## src/rtl/pe_array_sched.sv

```systemverilog
// pe_array_sched: front-end scheduler for a row of PE_NUM PEs.
// Buffers the input stream into gap-free LOAD_NUM-word bursts, issues one
// burst per PE in index order, then merges the PE output streams into one
// tagged stream and pulses done after the last word.
// Optional feature macro: PE_SCHED_TIMEOUT_EN enables the COLLECT watchdog.

`ifndef DATA_WIDTH
`define DATA_WIDTH 16
`endif
`ifndef LOAD_NUM
`define LOAD_NUM 4
`endif
`ifndef OUT_NUM
`define OUT_NUM 2
`endif

module pe_array_sched #(
    parameter int PE_NUM   = 4,
    parameter int LOAD_NUM = `LOAD_NUM,
    parameter int OUT_NUM  = `OUT_NUM,
    parameter int TIMEOUT  = 1023,
    localparam int W       = `DATA_WIDTH * 2
) (
    input  logic                clk,
    input  logic                rst,
    input  logic                s_valid,
    output logic                s_ready,
    input  logic [W-1:0]        s_data,
    output logic [PE_NUM-1:0]   pe_din_v,
    output logic [W-1:0]        pe_din,
    input  logic [PE_NUM-1:0]   pe_dout_v,
    input  logic [PE_NUM*W-1:0] pe_dout,
    output logic                m_valid,
    output logic [W-1:0]        m_data,
    output logic [3:0]          m_pe_id,
    output logic                done,
    output logic                err
);

    localparam int PW    = (LOAD_NUM > 1) ? $clog2(LOAD_NUM) : 1;
    localparam int PEW   = (PE_NUM > 1) ? $clog2(PE_NUM) : 1;
    localparam int TOTAL = OUT_NUM * PE_NUM;
    localparam int OW    = $clog2(TOTAL + 1);

    // Reject configurations outside the supported range at elaboration.
    if (PE_NUM < 2 || PE_NUM > 16 || LOAD_NUM < 1 || LOAD_NUM > 64 ||
        OUT_NUM < 1 || TIMEOUT < 1) begin : g_bad_cfg
        $error("pe_array_sched: unsupported parameter set");
    end

    typedef enum logic [1:0] {IDLE, FILL, ISSUE, COLLECT} state_t;

    state_t          state;
    logic [W-1:0]    buffer [LOAD_NUM];
    logic [PW-1:0]   wp;
    logic [PW-1:0]   rp;
    logic [PEW-1:0]  pe;
    logic [OW-1:0]   ocnt;
`ifdef PE_SCHED_TIMEOUT_EN
    localparam int TW = $clog2(TIMEOUT + 1);
    logic [TW-1:0]   wdog;
`endif

    logic            accept;
    logic            last_word;
    logic [PW-1:0]   wr_idx;
    logic            any_out;
    logic            multi_out;
    logic [3:0]      sel_id;
    logic [W-1:0]    sel_data;

    // Input is accepted only while the buffer is being filled.
    assign s_ready   = (state == IDLE) || (state == FILL);
    assign accept    = s_valid && s_ready;
    assign wr_idx    = (state == IDLE) ? '0 : wp;
    assign last_word = (state == IDLE) ? (LOAD_NUM == 1) : (wp == PW'(LOAD_NUM - 1));
    assign any_out   = |pe_dout_v;
    assign multi_out = |(pe_dout_v & (pe_dout_v - PE_NUM'(1)));

    // Lowest-index PE with valid output wins the merged stream.
    always_comb begin
        // NOTE: every output of a combinational block gets a default first,
        // so no path leaves it unassigned and no latch is inferred.
        sel_id   = '0;
        sel_data = pe_dout[W-1:0];
        for (int i = PE_NUM - 1; i >= 0; i--) begin
            if (pe_dout_v[i]) begin
                sel_id   = 4'(i);
                sel_data = pe_dout[i*W +: W];
            end
        end
    end

    // Sample buffer write port.
    // NOTE: the buffer is deliberately not reset; every entry is written
    // before it is read, so a reset would only cost a wide reset tree.
    always_ff @(posedge clk) begin
        if (accept) begin
            buffer[wr_idx] <= s_data;
        end
    end

    // Scheduler FSM with registered load, merge, done and error outputs.
    always_ff @(posedge clk) begin
        // NOTE: sequential state uses non-blocking assignments so every
        // register samples pre-edge values regardless of statement order.
        if (rst) begin
            state    <= IDLE;
            wp       <= '0;
            rp       <= '0;
            pe       <= '0;
            ocnt     <= '0;
            pe_din_v <= '0;
            pe_din   <= '0;
            m_valid  <= 1'b0;
            m_data   <= '0;
            m_pe_id  <= '0;
            done     <= 1'b0;
            err      <= 1'b0;
`ifdef PE_SCHED_TIMEOUT_EN
            wdog     <= '0;
`endif
        end else begin
            m_valid <= 1'b0;
            done    <= 1'b0;
            if (state != COLLECT && any_out) begin
                err <= 1'b1;
            end

            case (state)
                IDLE: begin
                    if (accept) begin
                        pe <= '0;
                        if (last_word) begin
                            state    <= ISSUE;
                            rp       <= '0;
                            pe_din_v <= PE_NUM'(1);
                            pe_din   <= s_data;
                        end else begin
                            wp    <= PW'(1);
                            state <= FILL;
                        end
                    end
                end

                FILL: begin
                    if (accept) begin
                        if (last_word) begin
                            // First beat goes out on the edge that lands the last word.
                            state    <= ISSUE;
                            rp       <= '0;
                            pe_din_v <= PE_NUM'(1) << pe;
                            pe_din   <= (wp == '0) ? s_data : buffer[0];
                        end else begin
                            wp <= wp + PW'(1);
                        end
                    end
                end

                ISSUE: begin
                    if (rp == PW'(LOAD_NUM - 1)) begin
                        pe_din_v <= '0;
                        pe_din   <= '0;
                        if (pe == PEW'(PE_NUM - 1)) begin
                            state <= COLLECT;
                            ocnt  <= '0;
`ifdef PE_SCHED_TIMEOUT_EN
                            wdog  <= '0;
`endif
                        end else begin
                            pe    <= pe + PEW'(1);
                            wp    <= '0;
                            state <= FILL;
                        end
                    end else begin
                        rp     <= rp + PW'(1);
                        pe_din <= buffer[rp + PW'(1)];
                    end
                end

                COLLECT: begin
                    if (ocnt == OW'(TOTAL)) begin
                        done  <= 1'b1;
                        state <= IDLE;
                        if (any_out) begin
                            err <= 1'b1;
                        end
                    end else begin
                        if (any_out) begin
                            m_valid <= 1'b1;
                            m_data  <= sel_data;
                            m_pe_id <= sel_id;
                            ocnt    <= ocnt + OW'(1);
                            if (multi_out) begin
                                err <= 1'b1;
                            end
                        end
`ifdef PE_SCHED_TIMEOUT_EN
                        if (any_out) begin
                            wdog <= '0;
                        end else if (wdog == TW'(TIMEOUT - 1)) begin
                            err   <= 1'b1;
                            done  <= 1'b1;
                            state <= IDLE;
                        end else begin
                            wdog <= wdog + TW'(1);
                        end
`endif
                    end
                end

                default: state <= IDLE;
            endcase
        end
    end

endmodule

```

## config.mk

```make
export PLATFORM = asap7
export DESIGN_NAME = pe_array_sched
export DESIGN_NICKNAME = d
export VERILOG_FILES = /design/src/rtl/pe_array_sched.sv
export SDC_FILE = /design/constraint.sdc
export NUM_CORES = 1
export LEC_CHECK = 0
export ABC_CLOCK_PERIOD_IN_PS = 540
export CORE_MARGIN = 1
export CORE_UTILIZATION = 30
export CORNER = WC
export DETAILED_ROUTE_END_ITERATION = 12
export DONT_BUFFER_PORTS = 1
export GPL_TIMING_DRIVEN = 0
export PLACE_DENSITY_LB_ADDON = 0.08
export RECOVER_POWER = 50
export SETUP_SLACK_MARGIN = 40.0
export SLEW_MARGIN = 10
export SYNTH_ARGS = -nofsm -noshare
export SYNTH_HDL_FRONTEND = slang
export SYNTH_SLANG_ARGS = --single-unit
```

## constraint.sdc

```tcl
# times in ps, capacitances in fF
create_clock -name clk -period 540 [get_ports clk]
set_clock_uncertainty 10 [all_clocks]
set_input_delay 162 -clock clk [delete_from_list [all_inputs] [get_ports clk]]
set_output_delay 162 -clock clk [all_outputs]
set_load 0.5 [all_outputs]
```

## asap7_excerpts/config.mk

```make
# Excerpt of asap7/config.mk
# The design's config.mk overrides what is set with ?=.
export DONT_USE_CELLS          = *x1p*_ASAP7* *xp*_ASAP7*
export DONT_USE_CELLS          += SDF* ICG*
export PLACE_DENSITY ?= 0.60
export MIN_ROUTING_LAYER       ?= M2
export MIN_CLK_ROUTING_LAYER   ?= M4
export MAX_ROUTING_LAYER       ?= M7
```

## asap7_excerpts/tech.lef

```lef
# Excerpt of asap7/lef/asap7_tech_1x_201209.lef
LAYER M2
  TYPE ROUTING ;
  DIRECTION HORIZONTAL ;
  WIDTH 0.018 ;
  PITCH 0.045 0.036 ;
END M2
LAYER M3
  TYPE ROUTING ;
  DIRECTION VERTICAL ;
  PITCH 0.036 ;
  WIDTH 0.018 ;
END M3
LAYER M4
  TYPE ROUTING ;
  DIRECTION HORIZONTAL ;
  PITCH 0.048 ;
  WIDTH 0.024 ;
END M4
LAYER M5
  TYPE ROUTING ;
  DIRECTION VERTICAL ;
  PITCH 0.048 ;
  WIDTH 0.024 ;
END M5
LAYER M6
  TYPE ROUTING ;
  DIRECTION HORIZONTAL ;
  PITCH 0.064 ;
  WIDTH 0.032 ;
END M6
LAYER M7
  TYPE ROUTING ;
  DIRECTION VERTICAL ;
  PITCH 0.064 ;
  WIDTH 0.032 ;
  TYPE ROUTING ;
  DIRECTION VERTICAL ;
END M7
# Excerpt of asap7/lef/asap7sc7p5t_28_R_1x_220121a.lef
SITE asap7sc7p5t
  CLASS CORE ;
  SIZE 0.054 BY 0.270 ;
END asap7sc7p5t
```

## asap7_excerpts/setRC.tcl

```tcl
# Excerpt of asap7/setRC.tcl
# kohm/um and fF/um, for estimates until the routed wires are extracted.
set_layer_rc -layer M2 -resistance 4.62311E-02 -capacitance 1.84542E-01
set_layer_rc -layer M3 -resistance 3.63251E-02 -capacitance 1.53955E-01
set_layer_rc -layer M4 -resistance 2.03083E-02 -capacitance 1.89434E-01
set_layer_rc -layer M5 -resistance 1.93005E-02 -capacitance 1.71593E-01
set_layer_rc -layer M6 -resistance 1.18619E-02 -capacitance 1.76146E-01
set_layer_rc -layer M7 -resistance 1.25311E-02 -capacitance 1.47030E-01
set_wire_rc -signal -resistance 3.23151E-02 -capacitance 1.73323E-01
set_wire_rc -clock -resistance 5.13971E-02 -capacitance 1.44549E-01
```

## asap7_excerpts/cells.lib

```liberty
/* An excerpt, not the whole library; the values are those that the flow read. Cells: for some kinds
   of gate, the type with the most instances after synthesis of the first run. It also covers part
   of the worst setup path after layout of the first run. Some of that path's arcs have their delay
   table, with only the index points near the path's slews and loads. Where several tables fit an
   arc's edges, the slowest sets its delay; tables that set no delay on this path are left out.
   Units and nominal conditions, the same in each file, are given once. Other cells, attributes and
   tables are omitted. */
/* asap7/lib/NLDM/asap7sc7p5t_AO_RVT_SS_nldm_211120.lib.gz */
library (asap7sc7p5t_AO_RVT_SS_nldm_211120) {
  delay_model : table_lookup;
  capacitive_load_unit (1,ff);
  leakage_power_unit : "1pW";
  time_unit : "1ps";
  voltage_unit : "1V";
  nom_temperature : 100;
  nom_voltage : 0.63;
  operating_conditions (PVT_0P63V_100C) {
    process : 1;
    temperature : 100;
    voltage : 0.63;
  }
  lu_table_template (delay_template_7x7_x1) {
    variable_1 : input_net_transition;
    variable_2 : total_output_net_capacitance;
  }
  cell (AO21x1_ASAP7_75t_R) {
    area : 0.08748;
    leakage_power () {
      value : 1595.57;
    }
    pin (Y) {
      direction : output;
      function : "(A1 * A2) + (B)";
      timing () {
        related_pin : "B";
        timing_sense : positive_unate;
        timing_type : combinational;
        when : "(!A1 * A2)";
        cell_rise (delay_template_7x7_x1) {
          index_1 ("10, 20");
          index_2 ("0.72, 1.44");
          values ( \
            "21.4816, 26.4092", \
            "25.0036, 29.9268" \
          );
        }
      }
    }
    pin (A1) {
      direction : input;
      capacitance : 0.514506;
      rise_capacitance : 0.514506;
      fall_capacitance : 0.50706;
    }
    pin (A2) {
      direction : input;
      capacitance : 0.528252;
      rise_capacitance : 0.528014;
      fall_capacitance : 0.528252;
    }
    pin (B) {
      direction : input;
      capacitance : 0.529141;
      rise_capacitance : 0.525341;
      fall_capacitance : 0.529141;
    }
  }
}
/* asap7/lib/NLDM/asap7sc7p5t_INVBUF_RVT_SS_nldm_220122.lib.gz */
library (asap7sc7p5t_INVBUF_RVT_SS_nldm_211120) {
  lu_table_template (delay_template_7x7_x1) {
    variable_1 : input_net_transition;
    variable_2 : total_output_net_capacitance;
  }
  cell (BUFx2_ASAP7_75t_R) {
    area : 0.0729;
    leakage_power () {
      value : 1885.9;
    }
    pin (Y) {
      direction : output;
      function : "A";
      timing () {
        related_pin : "A";
        timing_sense : positive_unate;
        timing_type : combinational;
        cell_rise (delay_template_7x7_x1) {
          index_1 ("40, 80");
          index_2 ("5.76, 11.52");
          values ( \
            "51.6744, 70.2806", \
            "62.1418, 80.8792" \
          );
        }
      }
    }
    pin (A) {
      direction : input;
      capacitance : 0.5065;
      rise_capacitance : 0.5065;
      fall_capacitance : 0.506375;
    }
  }
  cell (INVx1_ASAP7_75t_R) {
    area : 0.04374;
    leakage_power () {
      value : 707.158;
    }
    pin (Y) {
      direction : output;
      function : "!A";
    }
    pin (A) {
      direction : input;
      capacitance : 0.578766;
      rise_capacitance : 0.578766;
      fall_capacitance : 0.578112;
    }
  }
}
/* asap7/lib/NLDM/asap7sc7p5t_SEQ_RVT_SS_nldm_220123.lib */
library (asap7sc7p5t_SEQ_RVT_SS_nldm_220123) {
  lu_table_template (delay_template_7x7) {
    variable_1 : input_net_transition;
    variable_2 : total_output_net_capacitance;
  }
  cell (DFFHQNx1_ASAP7_75t_R) {
    area : 0.2916;
    leakage_power () {
      value : 3148.24;
    }
    pin (QN) {
      direction : output;
      function : "IQN";
    }
    pin (CLK) {
      direction : input;
      capacitance : 0.446638;
      rise_capacitance : 0.446567;
      fall_capacitance : 0.446638;
    }
    pin (D) {
      direction : input;
      capacitance : 0.524726;
      rise_capacitance : 0.524726;
      fall_capacitance : 0.518657;
    }
    ff (IQN,IQNN) {
      clocked_on : "CLK";
      next_state : "!D";
    }
  }
  cell (DFFHQNx2_ASAP7_75t_R) {
    area : 0.30618;
    pin (QN) {
      direction : output;
      function : "IQN";
      timing () {
        related_pin : "CLK";
        timing_sense : non_unate;
        timing_type : rising_edge;
        cell_rise (delay_template_7x7) {
          index_1 ("20, 40, 80");
          index_2 ("5.76, 11.52");
          values ( \
            "107.081, 129.742", \
            "113.881, 136.535", \
            "124.314, 146.972" \
          );
        }
      }
    }
    pin (CLK) {
      direction : input;
      capacitance : 0.44817;
      rise_capacitance : 0.44817;
      fall_capacitance : 0.446599;
    }
    pin (D) {
      direction : input;
      capacitance : 0.52508;
      rise_capacitance : 0.52508;
      fall_capacitance : 0.519063;
    }
    ff (IQN,IQNN) {
      clocked_on : "CLK";
      next_state : "!D";
    }
  }
}
/* asap7/lib/NLDM/asap7sc7p5t_SIMPLE_RVT_SS_nldm_211120.lib.gz */
library (asap7sc7p5t_SIMPLE_RVT_SS_nldm_211120) {
  lu_table_template (delay_template_7x7_x1) {
    variable_1 : input_net_transition;
    variable_2 : total_output_net_capacitance;
  }
  cell (AND2x2_ASAP7_75t_R) {
    area : 0.08748;
    pin (Y) {
      direction : output;
      function : "(A * B)";
      timing () {
        related_pin : "B";
        timing_sense : positive_unate;
        timing_type : combinational;
        cell_rise (delay_template_7x7_x1) {
          index_1 ("20, 40, 80");
          index_2 ("1.44, 2.88");
          values ( \
            "32.8624, 38.5289", \
            "39.1545, 44.7979", \
            "48.3686, 54.1786" \
          );
        }
      }
    }
    pin (A) {
      direction : input;
      capacitance : 0.447496;
      rise_capacitance : 0.447496;
      fall_capacitance : 0.437154;
    }
    pin (B) {
      direction : input;
      capacitance : 0.490388;
      rise_capacitance : 0.489888;
      fall_capacitance : 0.490388;
    }
  }
  cell (AND4x2_ASAP7_75t_R) {
    area : 0.11664;
    pin (Y) {
      direction : output;
      function : "(A * B * C * D)";
      timing () {
        related_pin : "B";
        timing_sense : positive_unate;
        timing_type : combinational;
        cell_rise (delay_template_7x7_x1) {
          index_1 ("20, 40, 80");
          index_2 ("5.76, 11.52, 23.04");
          values ( \
            "73.0195, 93.6572, 131.688", \
            "77.7386, 98.3469, 136.396", \
            "87.1622, 107.83, 145.724" \
          );
        }
      }
    }
    pin (A) {
      direction : input;
      capacitance : 0.551918;
      rise_capacitance : 0.551509;
      fall_capacitance : 0.551918;
    }
    pin (B) {
      direction : input;
      capacitance : 0.510145;
      rise_capacitance : 0.510145;
      fall_capacitance : 0.500609;
    }
    pin (C) {
      direction : input;
      capacitance : 0.506516;
      rise_capacitance : 0.506516;
      fall_capacitance : 0.496073;
    }
    pin (D) {
      direction : input;
      capacitance : 0.524189;
      rise_capacitance : 0.524189;
      fall_capacitance : 0.512559;
    }
  }
  cell (NAND2x1_ASAP7_75t_R) {
    area : 0.08748;
    leakage_power () {
      value : 1019.9;
    }
    pin (Y) {
      direction : output;
      function : "(!A) + (!B)";
    }
    pin (A) {
      direction : input;
      capacitance : 0.924899;
      rise_capacitance : 0.924899;
      fall_capacitance : 0.89242;
    }
    pin (B) {
      direction : input;
      capacitance : 0.924444;
      rise_capacitance : 0.924352;
      fall_capacitance : 0.924444;
    }
  }
}
```

### Word level (Yosys, flattened, before mapping)

Memories as Yosys holds them, arrays and structs flattened.
Cells that the tools add are included.
W data, S select, Z words.

* input bits: 167
* logic and storage cells: 128
* RAM bits: 128
* output and inout port bits: 76
* register bits: 87
* memories kept: 1

Memory list
* buffer: words 4, bits a word 32, rd ports 2, clocked after Yosys merged registers in 0, wr ports 1, line 54 `logic [W-1:0] buffer [LOAD_NUM];`

* multiplexer cells: 61
* reduce and logical (&&, ||, !) cells: 22
* shifts and indexed selects: 1
* equality and inequality tests: 23
* add/subtract/negate cells: 5
* bitwise gates (word level): 3

Operator list (count)
* $mux W32: 10
* $pmux W32 S3: 1
* $mux W4: 12
* $mux W2: 21
* $ne A2 B2 Y1 const B: 14
* $reduce_and A5 Y1: 3
* $pmux W4 S3: 1
* $mux W1: 11
* $eq A2 B2 Y1 const B: 5
* $pmux W2 S2: 2
* $pmux W2 S4: 1
* $pmux W4 S2: 1
* $reduce_and A4 Y1: 2
* $reduce_or A4 Y1: 2
* $reduce_and A7 Y1: 1
* $add A2 B1 Y2 const B: 3
* $pmux W2 S3: 1
* $reduce_and A6 Y1: 1
* $reduce_bool A2 Y1: 3
* $add A4 B1 Y4 const B: 1
* $and A4 B4 Y4: 1
* $eq A4 B4 Y1 const B: 1
* $logic_not A2 Y1: 2
* $ne A2 B1 Y1 const B: 2
* other kinds (10): 13

### Depth between registers and ports, before layout

Gate-level depths: netlist of the first run.

* word-level depth: 7
* gate-level depth with buffers: 8
* depth with buffers taken out: 4

### Least setup slack after synthesis of the first run

OpenSTA, ideal clock, no wires.

* kind: input -> register
* start point: input pe_dout_v[0]
* end point: register m_data[10]
* required time: 521.5 ps
* slack: 48.3 ps
* path buffers: 3
* library setup time: 8.5 ps
* stages: 7
* arrival time: 473.2 ps
* cell sequence: BUFx2 OR4x1 OA31x2 AND3x2 BUFx3 AO32x1 BUFx2

* longest elaborated chain between the ends: 2
* elaborated cells on any way between the ends: 3
* classes of those cells: mux (1); reduce/logical (2)

Ends and longest elaborated chain
* start: declaration: line 31 `input logic [PE_NUM-1:0] pe_dout_v,`
* $reduce_or A4 Y1: line 77 `assign any_out = |pe_dout_v;`
* $reduce_and A3 Y1 (no line)
* end signal: assignment: line 191 `m_data <= sel_data;`
* end: declaration: line 34 `output logic [W-1:0] m_data,`

Several ways; a longest one is shown, not always the timed one.
A chain may end at the register's enable or synchronous reset.

### Worst setup path after layout of the first run

* start point: register state[1]
* end point: memory buffer[3][23] in the netlist's numbering

* longest elaborated chain between the ends: 5
* elaborated cells on any way between the ends: 7
* classes of those cells: eq/ne (1); mux (3); reduce/logical (3)

Ends and longest elaborated chain
* start: declaration: line 53 `state_t state;`
* start signal: assignment: line 108 `state <= IDLE;`
* start signal: assignment: line 135 `state <= ISSUE;`
* start signal: assignment: line 141 `state <= FILL;`
* $eq A2 B1 Y1 or $logic_not A2 Y1 (tied branches): line 73, 75
* $logic_or A1 B1 Y1: line 73 `assign s_ready = (state == IDLE) || (state == FILL);`
* $logic_and A1 B1 Y1: line 74 `assign accept = s_valid && s_ready;`
* $mux W1: line 98 `if (accept) begin`
* $mux W1 (not written as such): line 99 `buffer[wr_idx] <= s_data;`
* end: declaration: line 54

Several ways; a longest one is shown, not always the timed one.

### The excerpt's cells in the synthesized netlist of the first run

Cells by type
* INVx1: count 222, area of all instances 9.710 µm²
* DFFHQNx1: count 213, area of all instances 62.111 µm²
* AO21x1: count 172, area of all instances 15.047 µm²
* BUFx2: count 149, area of all instances 10.862 µm²
* NAND2x1: count 129, area of all instances 11.285 µm²
* AND2x2: count 38, area of all instances 3.324 µm²
* types not in the excerpt (25): count 575, area of all instances 59.457 µm²
* total: count 1498, area of all instances 171.796 µm²

### Cell delays on the worst setup path of the routed design of the first run

Extracted parasitics: loads include the wires, and delays are computed at the effective capacitance, not at the whole load.

* kind: register -> register
* launch clock arrival: 118.4 ps

Arc by arc
* DFFHQNx2: pins CLK -> QN, edge in and out rise -> rise, wire delay to the input 0.0 ps, input transition 22.1 ps, output load 6.13 fF, arc delay 109.0 ps, output arrival 227.4 ps
* BUFx2: pins A -> Y, edge in and out rise -> rise, wire delay to the input 0.4 ps, input transition 68.7 ps, output load 7.78 fF, arc delay 64.8 ps, output arrival 292.6 ps
* AND4x2: pins B -> Y, edge in and out rise -> rise, wire delay to the input 2.3 ps, input transition 64.7 ps, output load 6.08 fF, arc delay 84.4 ps, output arrival 379.2 ps
* BUFx2: pins A -> Y, edge in and out rise -> rise, wire delay to the input 1.0 ps, input transition 60.3 ps, output load 8.36 fF, arc delay 64.9 ps, output arrival 445.1 ps
* BUFx2: pins A -> Y, edge in and out rise -> rise, wire delay to the input 0.3 ps, input transition 67.8 ps, output load 9.42 fF, arc delay 69.7 ps, output arrival 515.1 ps
* AND2x2: pins B -> Y, edge in and out rise -> rise, wire delay to the input 3.4 ps, input transition 77.2 ps, output load 0.58 fF, arc delay 44.2 ps, output arrival 562.7 ps
* AO21x1: pins B -> Y, edge in and out rise -> rise, wire delay to the input 0.0 ps, input transition 14.7 ps, output load 0.56 fF, arc delay 22.1 ps, output arrival 584.8 ps

* arrival time: 584.8 ps
* required time: 623.1 ps
* slack: 38.2 ps

==> out/summary.txt, run 1 <==
WL/cell: 2.99 um
Crit-path max FO: 10
# DRC: 0
DRT iter0 DRCs: 248
Hold buffers post-CTS: 0
CTS tree: done
Mapped Area: 172 sq um
Port bufs: 0
WP data required: 623 ps
Vias in the first global route: 11.8k
Post-DR vias/cell: 7.36
Io pins: 243
First-pass GRT wire length: 7.31 mm
Max VDD drop: 2.03 mV
Arrival time at the worst endpoint: 585 ps
Outcome: finished clean
DP Area: 177 sq um
Synth Warn #: 1
Primary FF master, synth: DFFHQNx1
Synth unique cells: 31
List of most frequent post-synthesis cells: 222 x INVx1, 213 x DFFHQNx1, 172 x AO21x1, 149 x BUFx2, 129 x NAND2x1
Drt pass-1 iters: 4
Slew HR: 55.2%
Startpoint Class: flip-flop
Die span in y: 25.9 um
Pwr per Cell Area: 5950 nW/um^2
Initial core utilization: 30.3%
Via total after detailed routing: 12.5k
Layout Nets: 1683
Fin Hold WS: 38.6 ps
Syn Inst Count: 1498
Post-synth top area share: 36.2%
CTS root buf: BUFx8
Max Fclk: 1990 MHz
Most common cell in the netlist: INVx1
HP Class: in2reg
Final Max Slew Viols: 0
Postcts setup bufs: 0
Switching power share of the total: 27.2%
Fin. Hold Viols: 0
Placeable Area: 567 sq um
Largest net degree at the start of global routing: 21
Worst setup EP type: flip-flop
Tot GR Track Use: 8.85%
Internal Power: 789 uW
FF+latch count, synth: 213
Tightest Pin Transition: 143 ps
Num rows: 88
Util after Layout: 32.2%
Final worst path period need: 502 ps
Final period util: 92.9%
Leak pwr: 2250 nW
Routed WL: 5.08 mm
Synth area leaders: DFFHQNx1 36%, AO21x1 8.8%, OA211x2 7.0%
Die area: 672 sq um
P_sw: 295 uW
Worst-skew pair later-pin latency: 118 ps
CTS Buffer Depth: 3
Final instance area: 183 sq um
MaxCap Viol Count: 0
Ant. Diodes: 0
H-tree depth: 1
Final HPWL DP: 3.77 mm
Post-route ant nets: 0
Sequential area share after synthesis: 36.2%
P&R area growth vs syn: 6.26%
GPL Wtd Cong: 0.578
Syn_area_per_cell: 0.115 sq um
GR Overflow Total: 0
Final setup fails: 0
Ys async rst share: 0%
Kind of critical path: reg2reg
Die width: 25.9 um
Combinational Power Share: 25.1%
CTS Buf Count: 15
Biggest area consumer among synthesized cells: DFFHQNx1
RSZ-0062 raised after global routing: true
Layout cell share with drive strength beyond 1: 28.4%
CTS Sinks: 213
Fillcell total: 2813
Clock Power Share: 27.5%
Seq pwr share: 47.5%
Clock-pin slew on the worst setup and hold paths: 25 ps
==> final timing paths <==
path,cells past startpoint,from,slack [ps],to
max reg2reg,6,state[1]$_SDFFE_PP0P_,38,buffer[3][23]$_DFFE_PP_
min reg2reg,2,buffer[3][10]$_DFFE_PP_,87,buffer[3][10]$_DFFE_PP_
max,6,state[1]$_SDFFE_PP0P_,38,buffer[3][23]$_DFFE_PP_
min,1,s_data[15],39,buffer[2][15]$_DFFE_PP_
==> cells by family (layout without fill, tap and decap cells) <==
family | Yosys count | count (layout) | share of synthesized area (%)
other cells | 1 | 2 | 0.0255
flops | 213 | 213 | 36.2
buf+inv | 415 | 439 | 14.2
simple gates | 409 | 409 | 21.1
compound gates | 460 | 460 | 28.4
==> power by group through the flow <==
stage,Combinational (mW),Sequential (mW),Clock (mW)
after global routing,0.288,0.519,0.319
after global placement,0.272,0.527,0
after floorplan,0.242,0.524,0
after CTS,0.274,0.515,0.307
after detailed placement,0.273,0.527,0
final,0.272,0.515,0.299
==> critical path: stages, from the launching register on <==
cell	delay, ps
DFFHQNx2	109
BUFx2	65
AND4x2	84
BUFx2	65
BUFx2	70
AND2x2	44
AO21x1	22
==> routing by layer <==
metal,track usage [%],up-vias,wire length [um]
M1,-,4954,-
M2,19.9,6813,2090
M3,17.9,609,2350
M4,3.02,124,441
M5,2.16,0,190
M6,0,0,0
M7,0,-,0
==> sequential cells by signal, indices dropped and copies added (netlist names), 2 cells and up <==
name      count
buffer      128
m_pe_id       2
pe_din_v      4
state         2
pe_din       32
rp            2
wp            2
pe            2
ocnt          4
m_data       32
==> cell usage in the layout, fill, tap and decap left out, drive strengths merged, types with 38 or more instances in the layout <==
cell	n
DFFHQN	213
AND2	38
AO21	172
AO32	68
INV	225
OR3	43
NOR2	109
OA211	103
NAND2	129
BUF	214
AND3	40
==> metrics by stage <==
step	setup WS [ps]	TNS, ps	power [mW]	std cells
6_report	38.2	0	1.09	1699
5_1_grt	19.2	0	1.13	1699
4_1_cts	40.4	0	1.10	1699
3_5_place_dp	-2.64	-10.9	0.800	1675
3_3_place_gp	-4.07	-36.0	0.799	1675
2_1_floorplan	48.3	0	0.766	1499
==> layout make-up <==
type	count	area, sq um	share of cell area, %
buffer	193	14.7	8.05
tap	176	5.13	2.81
clock inverter	3	0.219	0.120
multi-input combinational	869	85.2	46.7
tie	2	0.0875	0.0479
clock buffer	21	5.38	2.95
inverter	222	9.72	5.33
sequential	213	62.1	34.0
==> repair_timing <==
action	CTS	global route
pin swaps	0	0
gates resized for setup	4	3
setup endpoints to repair	66	78
(Power assumes the default switching activity.)
==> inputs of run 2 (changes only) <==
--- a/constraint.sdc
+++ b/constraint.sdc
@@ -4,3 +4,3 @@
 set_input_delay 162 -clock clk [delete_from_list [all_inputs] [get_ports clk]]
 set_output_delay 162 -clock clk [all_outputs]
-set_load 0.5 [all_outputs]
+set_load 10 [all_outputs]
==> out/summary.txt, run 2 (synthesis gave the netlist of run 1 again) <==
GR Overflow Total: 0 (unchanged)
CTS tree: done (unchanged)
First-pass GRT wire length: 7.23 mm (was 7.31 mm)
CTS Buf Count: 16 (was 15)
Io pins: 243 (unchanged)
P&R area growth vs syn: 7.54% (was 6.26%)
Fin. Hold Viols: 0 (unchanged)
M2 WL: 2.09 mm (about the same)
Setup TNS: 0 ps (unchanged)
Placed cells: 1675 (unchanged)
Worst-skew pair later-pin latency: 121 ps (was 118 ps)
Layout cell share with drive strength beyond 1: 28.7% (was 28.4%)
WP data required: 625 ps (was 623 ps)
Tightest Pin Transition: 184 ps (was 143 ps)
Port bufs: 0 (unchanged)
Worst hold start: s_data[11] (was s_data[15])
Final instance area: 185 sq um (was 183 sq um)
Hold buffers post-CTS: 0 (unchanged)
Outcome: finished clean (unchanged)
CP max stage delay: 148 ps (was 109 ps)
Largest registers: buffer: 128 flops, m_data: 32 flops, pe_din: 32 flops (unchanged)
M4 WL: 513 um (was 441 um)
Final worst path period need: 505 ps (was 502 ps)
Crit-path max FO: 10 (unchanged)
Post-route ant nets: 0 (unchanged)
Top reg by flops: buffer (unchanged)
Setup ws final: 35.1 ps (was 38.2 ps)
M3 WL: 2.24 mm (was 2.35 mm)
Crit path top cell by count: BUFx6f (was BUFx2)
Fin cells: 1705 (was 1699)
Max VDD drop: 2.35 mV (was 2.03 mV)
DRT iter0 DRCs: 295 (was 248)
Slowest CP cell: DFFHQNx2 (unchanged)
Final Max Slew Viols: 0 (unchanged)
Util after Layout: 32.6% (was 32.2%)
Die width: 25.9 um (unchanged)
Layout Nets: 1686 (was 1683)
Pwr per Cell Area: 6280 nW/um^2 (was 5950 nW/um^2)
Kind of critical path: reg2reg (unchanged)
Post-DR vias/cell: 7.57 (was 7.36)
Via total after detailed routing: 12.9k (was 12.5k)
RSZ-0062 raised after global routing: true (unchanged)
Sequence of cells on the critical path: BUFx6f > AND4x1 > BUFx6f > BUFx2 > AND2x2 > AO21x1 (was BUFx2 > AND4x2 > BUFx2 > BUFx2 > AND2x2 > AO21x1)
Seq pwr share: 44.4% (was 47.5%)
Max Fclk: 1980 MHz (was 1990 MHz)
Cells on Worst Hold Path: 1 (unchanged)
Most frequent cells in the layout: 221 x INVx1, 212 x DFFHQNx1, 172 x AO21x1 (unchanged)
CP Launch Point: state[1]$_SDFFE_PP0P_ (unchanged)
Kind of cell adding the most delay to the critical path: buffers and inverters (unchanged)
Internal Power: 826 uW (was 789 uW)
# DRC: 0 (unchanged)
Slew HR: 42.6% (was 55.2%)
Stages on the worst setup path: 6 (unchanged)
Worst flop-to-flop path startpoint: state[1]$_SDFFE_PP0P_ (unchanged)
Die span in y: 25.9 um (unchanged)
HP Class: in2reg (unchanged)
Placeable Area: 567 sq um (unchanged)
Count of buffer and inverter cells on the critical path: 3 (unchanged)
Overall power: 1.16 mW (was 1.09 mW)
Combinational Power Share: 26.0% (was 25.1%)
MaxCap Viol Count: 0 (unchanged)
Num rows: 88 (unchanged)
Register area: 62.1 sq um (unchanged)
Startpoint Class: flip-flop (unchanged)
Fillcell total: 2875 (was 2813)
CTS Buffer Depth: 3 (unchanged)
P_sw: 333 uW (was 295 uW)
Tot GR Track Use: 8.77% (was 8.85%)
Vias in the first global route: 11.6k (was 11.8k)
Routed WL: 5.06 mm (was 5.08 mm)
Leak pwr: 2310 nW (was 2250 nW)
Die area: 672 sq um (unchanged)
DP Area: 177 sq um (about the same)
Switching power share of the total: 28.7% (was 27.2%)
GPL Wtd Cong: 0.571 (was 0.578)
Largest net degree at the start of global routing: 21 (unchanged)
Number of flip-flops in the largest register: 128 (unchanged)
Clock Power Share: 29.6% (was 27.5%)
H-tree depth: 1 (unchanged)
Arrival time at the worst endpoint: 590 ps (was 585 ps)
CTS root buf: BUFx8 (unchanged)
Cell depth of the worst flop-to-flop path: 6 (unchanged)
Initial core utilization: 30.3% (unchanged)
Final period util: 93.5% (was 92.9%)
Drt pass-1 iters: 4 (unchanged)
Worst setup EP type: flip-flop (unchanged)
Clock-pin slew on the worst setup and hold paths: 22 ps (was 25 ps)
Fin Hold WS: 37.6 ps (was 38.6 ps)
Final HPWL DP: 3.74 mm (was 3.77 mm)
CTS Sinks: 213 (unchanged)
Final setup fails: 0 (unchanged)
WL/cell: 2.97 um (was 2.99 um)
Setup slack at placement: -30.8 ps (was -2.64 ps)
Most common cell after layout, fill and taps aside: INVx1 (unchanged)
Ant. Diodes: 0 (unchanged)
Multi-input gate area: 85.4 sq um (was 85.2 sq um)
-- run 2: changes by cell type in the layout (fill, tap and decap cells not counted), moves of 2 or more --
cell	before	now
BUFx6f	0	5
BUFx4f	1	6
BUFx2	151	144
BUFx16f	12	14
-- run 2: layer usage --
layer	vias up	GRT usage, %	share of wire (%)
M1	4963	-	-
M2	7117	20.3	41
M3	655	16.5	44
M4	167	3.72	10
M5	0	2.45	4.3
M6	0	0	0
M7	-	0	0
-- run 2: area by class of cell --
class	instances	share of cell area (%)
well taps	176	2.78
multi-input cells	869	46.2
inverters	222	5.28
clock buffers	25	3.54
plain buffers	193	8.21
repair buffers	2	0.0789
tie cells	2	0.0473
clock inverters	3	0.253
flip-flops and latches	213	33.6
-- run 2: worst reg2reg max path: stages (launching register included) --
cell      delay (ps)
DFFHQNx2         148
BUFx6f            58
AND4x1            81
BUFx6f            51
BUFx2             62
AND2x2            48
AO21x1            23
-- run 2: path summary, 6_finish.rpt --
path | endpoint | slack [ps]
min reg2reg | buffer[3][8]$_DFFE_PP_ | 87
max reg2reg | buffer[3][21]$_DFFE_PP_ | 35
min | buffer[2][11]$_DFFE_PP_ | 38
max | buffer[3][21]$_DFFE_PP_ | 35
-- run 2: timing repair --
action                                  CTS  global route
resized for setup                        16            17
setup buffers                             2             0
endpoints found under the setup margin  153           136
-- run 2: power groups by stage --
stage	clock [mW]	sequential [mW]	combinational, mW
global placement	0	0.528	0.300
floorplan	0	0.524	0.269
global route	0.361	0.519	0.318
detailed placement	0	0.528	0.300
finish	0.344	0.516	0.301
CTS	0.351	0.516	0.303
==> inputs of run 3 (changes only) <==
Settings changed: ABC_CLOCK_PERIOD_IN_PS 540 to 440.
Clock period 540 ps to 440 ps, I/O delays scaled along.
==> out/summary.txt, run 3 (synthesis gave the netlist of run 1 again) <==
Outcome: finished, violations left (was finished clean)
Violated checks: negative setup slack
HP Class: in2reg (unchanged)
WP data required: 544 ps (was 625 ps)
R2R Path End: buffer[2][28]$_DFFE_PP_ (was buffer[3][21]$_DFFE_PP_)
Ant. Diodes: 0 (unchanged)
Slowest CP cell: DFFHQNx2 (unchanged)
DRT iter0 DRCs: 237 (was 295)
# DRC: 0 (unchanged)
Die area: 672 sq um (unchanged)
Initial core utilization: 30.3% (unchanged)
Worst flop-to-flop path startpoint: state[1]$_SDFFE_PP0P_ (unchanged)
Setup ws final: -20.2 ps (was 35.1 ps)
Sequence of cells on the critical path: BUFx6f > BUFx2 > AND5x2 > BUFx6f > BUFx6f > BUFx12f > NOR2x1 > AO21x1 (was BUFx6f > AND4x1 > BUFx6f > BUFx2 > AND2x2 > AO21x1)
Cell depth of the worst flop-to-flop path: 8 (was 6)
WL/cell: 3.00 um (was 2.97 um)
Post-DR vias/cell: 7.36 (was 7.57)
Top reg by flops: buffer (unchanged)
Startpoint Class: flip-flop (unchanged)
Num rows: 88 (unchanged)
Tightest Pin Transition: 148 ps (was 184 ps)
CTS Buffer Depth: 3 (unchanged)
Placed cells: 1675 (unchanged)
Post-route ant nets: 0 (unchanged)
Crit path top cell by count: BUFx6f (unchanged)
Largest net degree at the start of global routing: 20 (was 21)
Layout Nets: 1743 (was 1686)
CTS root buf: BUFx8 (unchanged)
Final HPWL DP: 3.79 mm (was 3.74 mm)
Most frequent cells in the layout: 211 x DFFHQNx1, 172 x AO21x1, 148 x INVx1 (was 221 x INVx1, 212 x DFFHQNx1, 172 x AO21x1)
Die span in y: 25.9 um (unchanged)
Worst setup EP type: flip-flop (unchanged)
H-tree depth: 1 (unchanged)
Drt pass-1 iters: 4 (unchanged)
Final setup fails: 154 (was 0)
First-pass GRT wire length: 7.42 mm (was 7.23 mm)
Fin cells: 1761 (was 1705)
Via total after detailed routing: 13.0k (was 12.9k)
Final worst path period need: 460 ps (was 505 ps)
Number of flip-flops in the largest register: 128 (unchanged)
R2R setup slack: -20 ps (was 35 ps)
Largest registers: buffer: 128 flops, m_data: 32 flops, pe_din: 32 flops (unchanged)
Placeable Area: 567 sq um (unchanged)
Final Max Slew Viols: 0 (unchanged)
Port bufs: 0 (unchanged)
CTS tree: done (unchanged)
CP max stage delay: 146 ps (was 148 ps)
Worst-skew pair later-pin latency: 120 ps (was 121 ps)
Vias in the first global route: 11.8k (was 11.6k)
Routed WL: 5.29 mm (was 5.06 mm)
Hold Crit Endpoint: buffer[1][1]$_DFFE_PP_ (was buffer[2][11]$_DFFE_PP_)
Die width: 25.9 um (unchanged)
Most common cell after layout, fill and taps aside: DFFHQNx1 (was INVx1)
RSZ-0062 raised after global routing: true (unchanged)
Io pins: 243 (unchanged)
Crit-path max FO: 6 (was 10)
Pwr per Cell Area: 7110 nW/um^2 (was 6280 nW/um^2)
Kind of critical path: reg2reg (unchanged)
GPL Wtd Cong: 0.572 (was 0.571)
CTS Buf Count: 16 (unchanged)
Max VDD drop: 2.47 mV (was 2.35 mV)
Slew HR: 53.7% (was 42.6%)
Arrival time at the worst endpoint: 564 ps (was 590 ps)
P&R area growth vs syn: 19.4% (was 7.54%)
Cells on Worst Hold Path: 1 (unchanged)
GR Overflow Total: 0 (unchanged)
Fin. Hold Viols: 0 (unchanged)
Layout cell share with drive strength beyond 1: 39.1% (was 28.7%)
MaxCap Viol Count: 0 (unchanged)
Leak pwr: 3130 nW (was 2310 nW)
Clock-pin slew on the worst setup and hold paths: 23 ps (was 22 ps)
Worst hold start: s_data[1] (was s_data[11])
Setup slack at placement: -50.2 ps (was -30.8 ps)
Final period util: 105% (was 93.5%)
Tot GR Track Use: 9.06% (was 8.77%)
Max Fclk: 2170 MHz (was 1980 MHz)
CTS Sinks: 213 (unchanged)
==> run 3: cell count changes in the layout (fill, tap and decap cells not counted), moves of 4 or more <==
cell / change
INVx1: -73
NOR2x2: +42
AND2x4: +30
INVx3: +72
AND2x2: -30
NOR2x1: -42
AND5x1: -4
AND5x2: +4
BUFx3: +40
BUFx2: -52
BUFx6f: +34
BUFx12f: +35
==> run 3: routing by layer <==
metal | wire, um | up-vias | global-route usage [%]
M3 | 2430 | 646 | 18.1
M7 | 0 | - | 0
M2 | 2120 | 7092 | 20.1
M4 | 496 | 144 | 3.11
M1 | - | 5076 | -
M6 | 0 | 0 | 0
M5 | 241 | 2 | 2.72
==> run 3: area by class of cell <==
class | count | area [sq um]
Fill cell | 2828 | 362
Multi-Input combinational cell | 869 | 90.4
Sequential cell | 213 | 62.1
Buffer | 193 | 21.1
Inverter | 222 | 11.9
Timing Repair Buffer | 59 | 8.16
Clock buffer | 25 | 6.12
Tap cell | 176 | 5.13
Clock inverter | 2 | 0.190
Tie cell | 2 | 0.0875
==> run 3: per-stage QoR <==
step,setup TNS (ps),instance area [sq um],util [%],hold slack [ps],power (mW)
4_1_cts,-1713,202,35.5,0.773,1.46
2_1_floorplan,-37.1,177,-,84.9,0.981
5_1_grt,-3979,205,36.2,0.0285,1.51
6_report,-1708,205,36.2,7.38,1.46
3_5_place_dp,-3239,183,32.2,86.4,1.02
3_3_place_gp,-3283,183,32.2,86.6,1.02
==> run 3: how the worst max path moves through the flow <==
| stage | slack [ps] | cells past startpoint | endpoint | start |
|---|---|---|---|---|
| floorplan | -2 | 7 | m_data[22]$_SDFFE_PP0P_ | pe_dout_v[1] |
| global placement | -51 | 6 | pe_din[16]$_SDFFE_PP0P_ | state[1]$_SDFFE_PP0P_ |
| detailed placement | -50 | 6 | pe_din[16]$_SDFFE_PP0P_ | state[1]$_SDFFE_PP0P_ |
| CTS | -22 | 7 | m_data[23]$_SDFFE_PP0P_ | state[1]$_SDFFE_PP0P_ |
| global route | -34 | 7 | m_data[20]$_SDFFE_PP0P_ | state[1]$_SDFFE_PP0P_ |
| finish | -20 | 8 | buffer[2][28]$_DFFE_PP_ | state[1]$_SDFFE_PP0P_ |
==> run 3: what timing repair did <==
item / 4_1_cts / 5_1_grt
gates resized for setup: 269 / 60
endpoints found under the setup margin: 281 / 286
hold buffers: 0 / 7
cloned: 12 / 1
endpoints found under the hold margin: 0 / 9
pin swaps: 29 / 17
setup buffers: 37 / 2
==> run 3: critical path: cells and delay by family, from the launching register on <==
| kind | cells | cell delay [ps] |
|---|---|---|
| flops | 1 | 146 |
| buf+inv | 5 | 186 |
| compound gates | 1 | 34 |
| simple gates | 2 | 68 |
==> run 3: where the power goes <==
part	switching [mW]	total, mW	internal (mW)
sequential	0.0670	0.649	0.582
combinational	0.187	0.413	0.223
clock	0.172	0.398	0.225
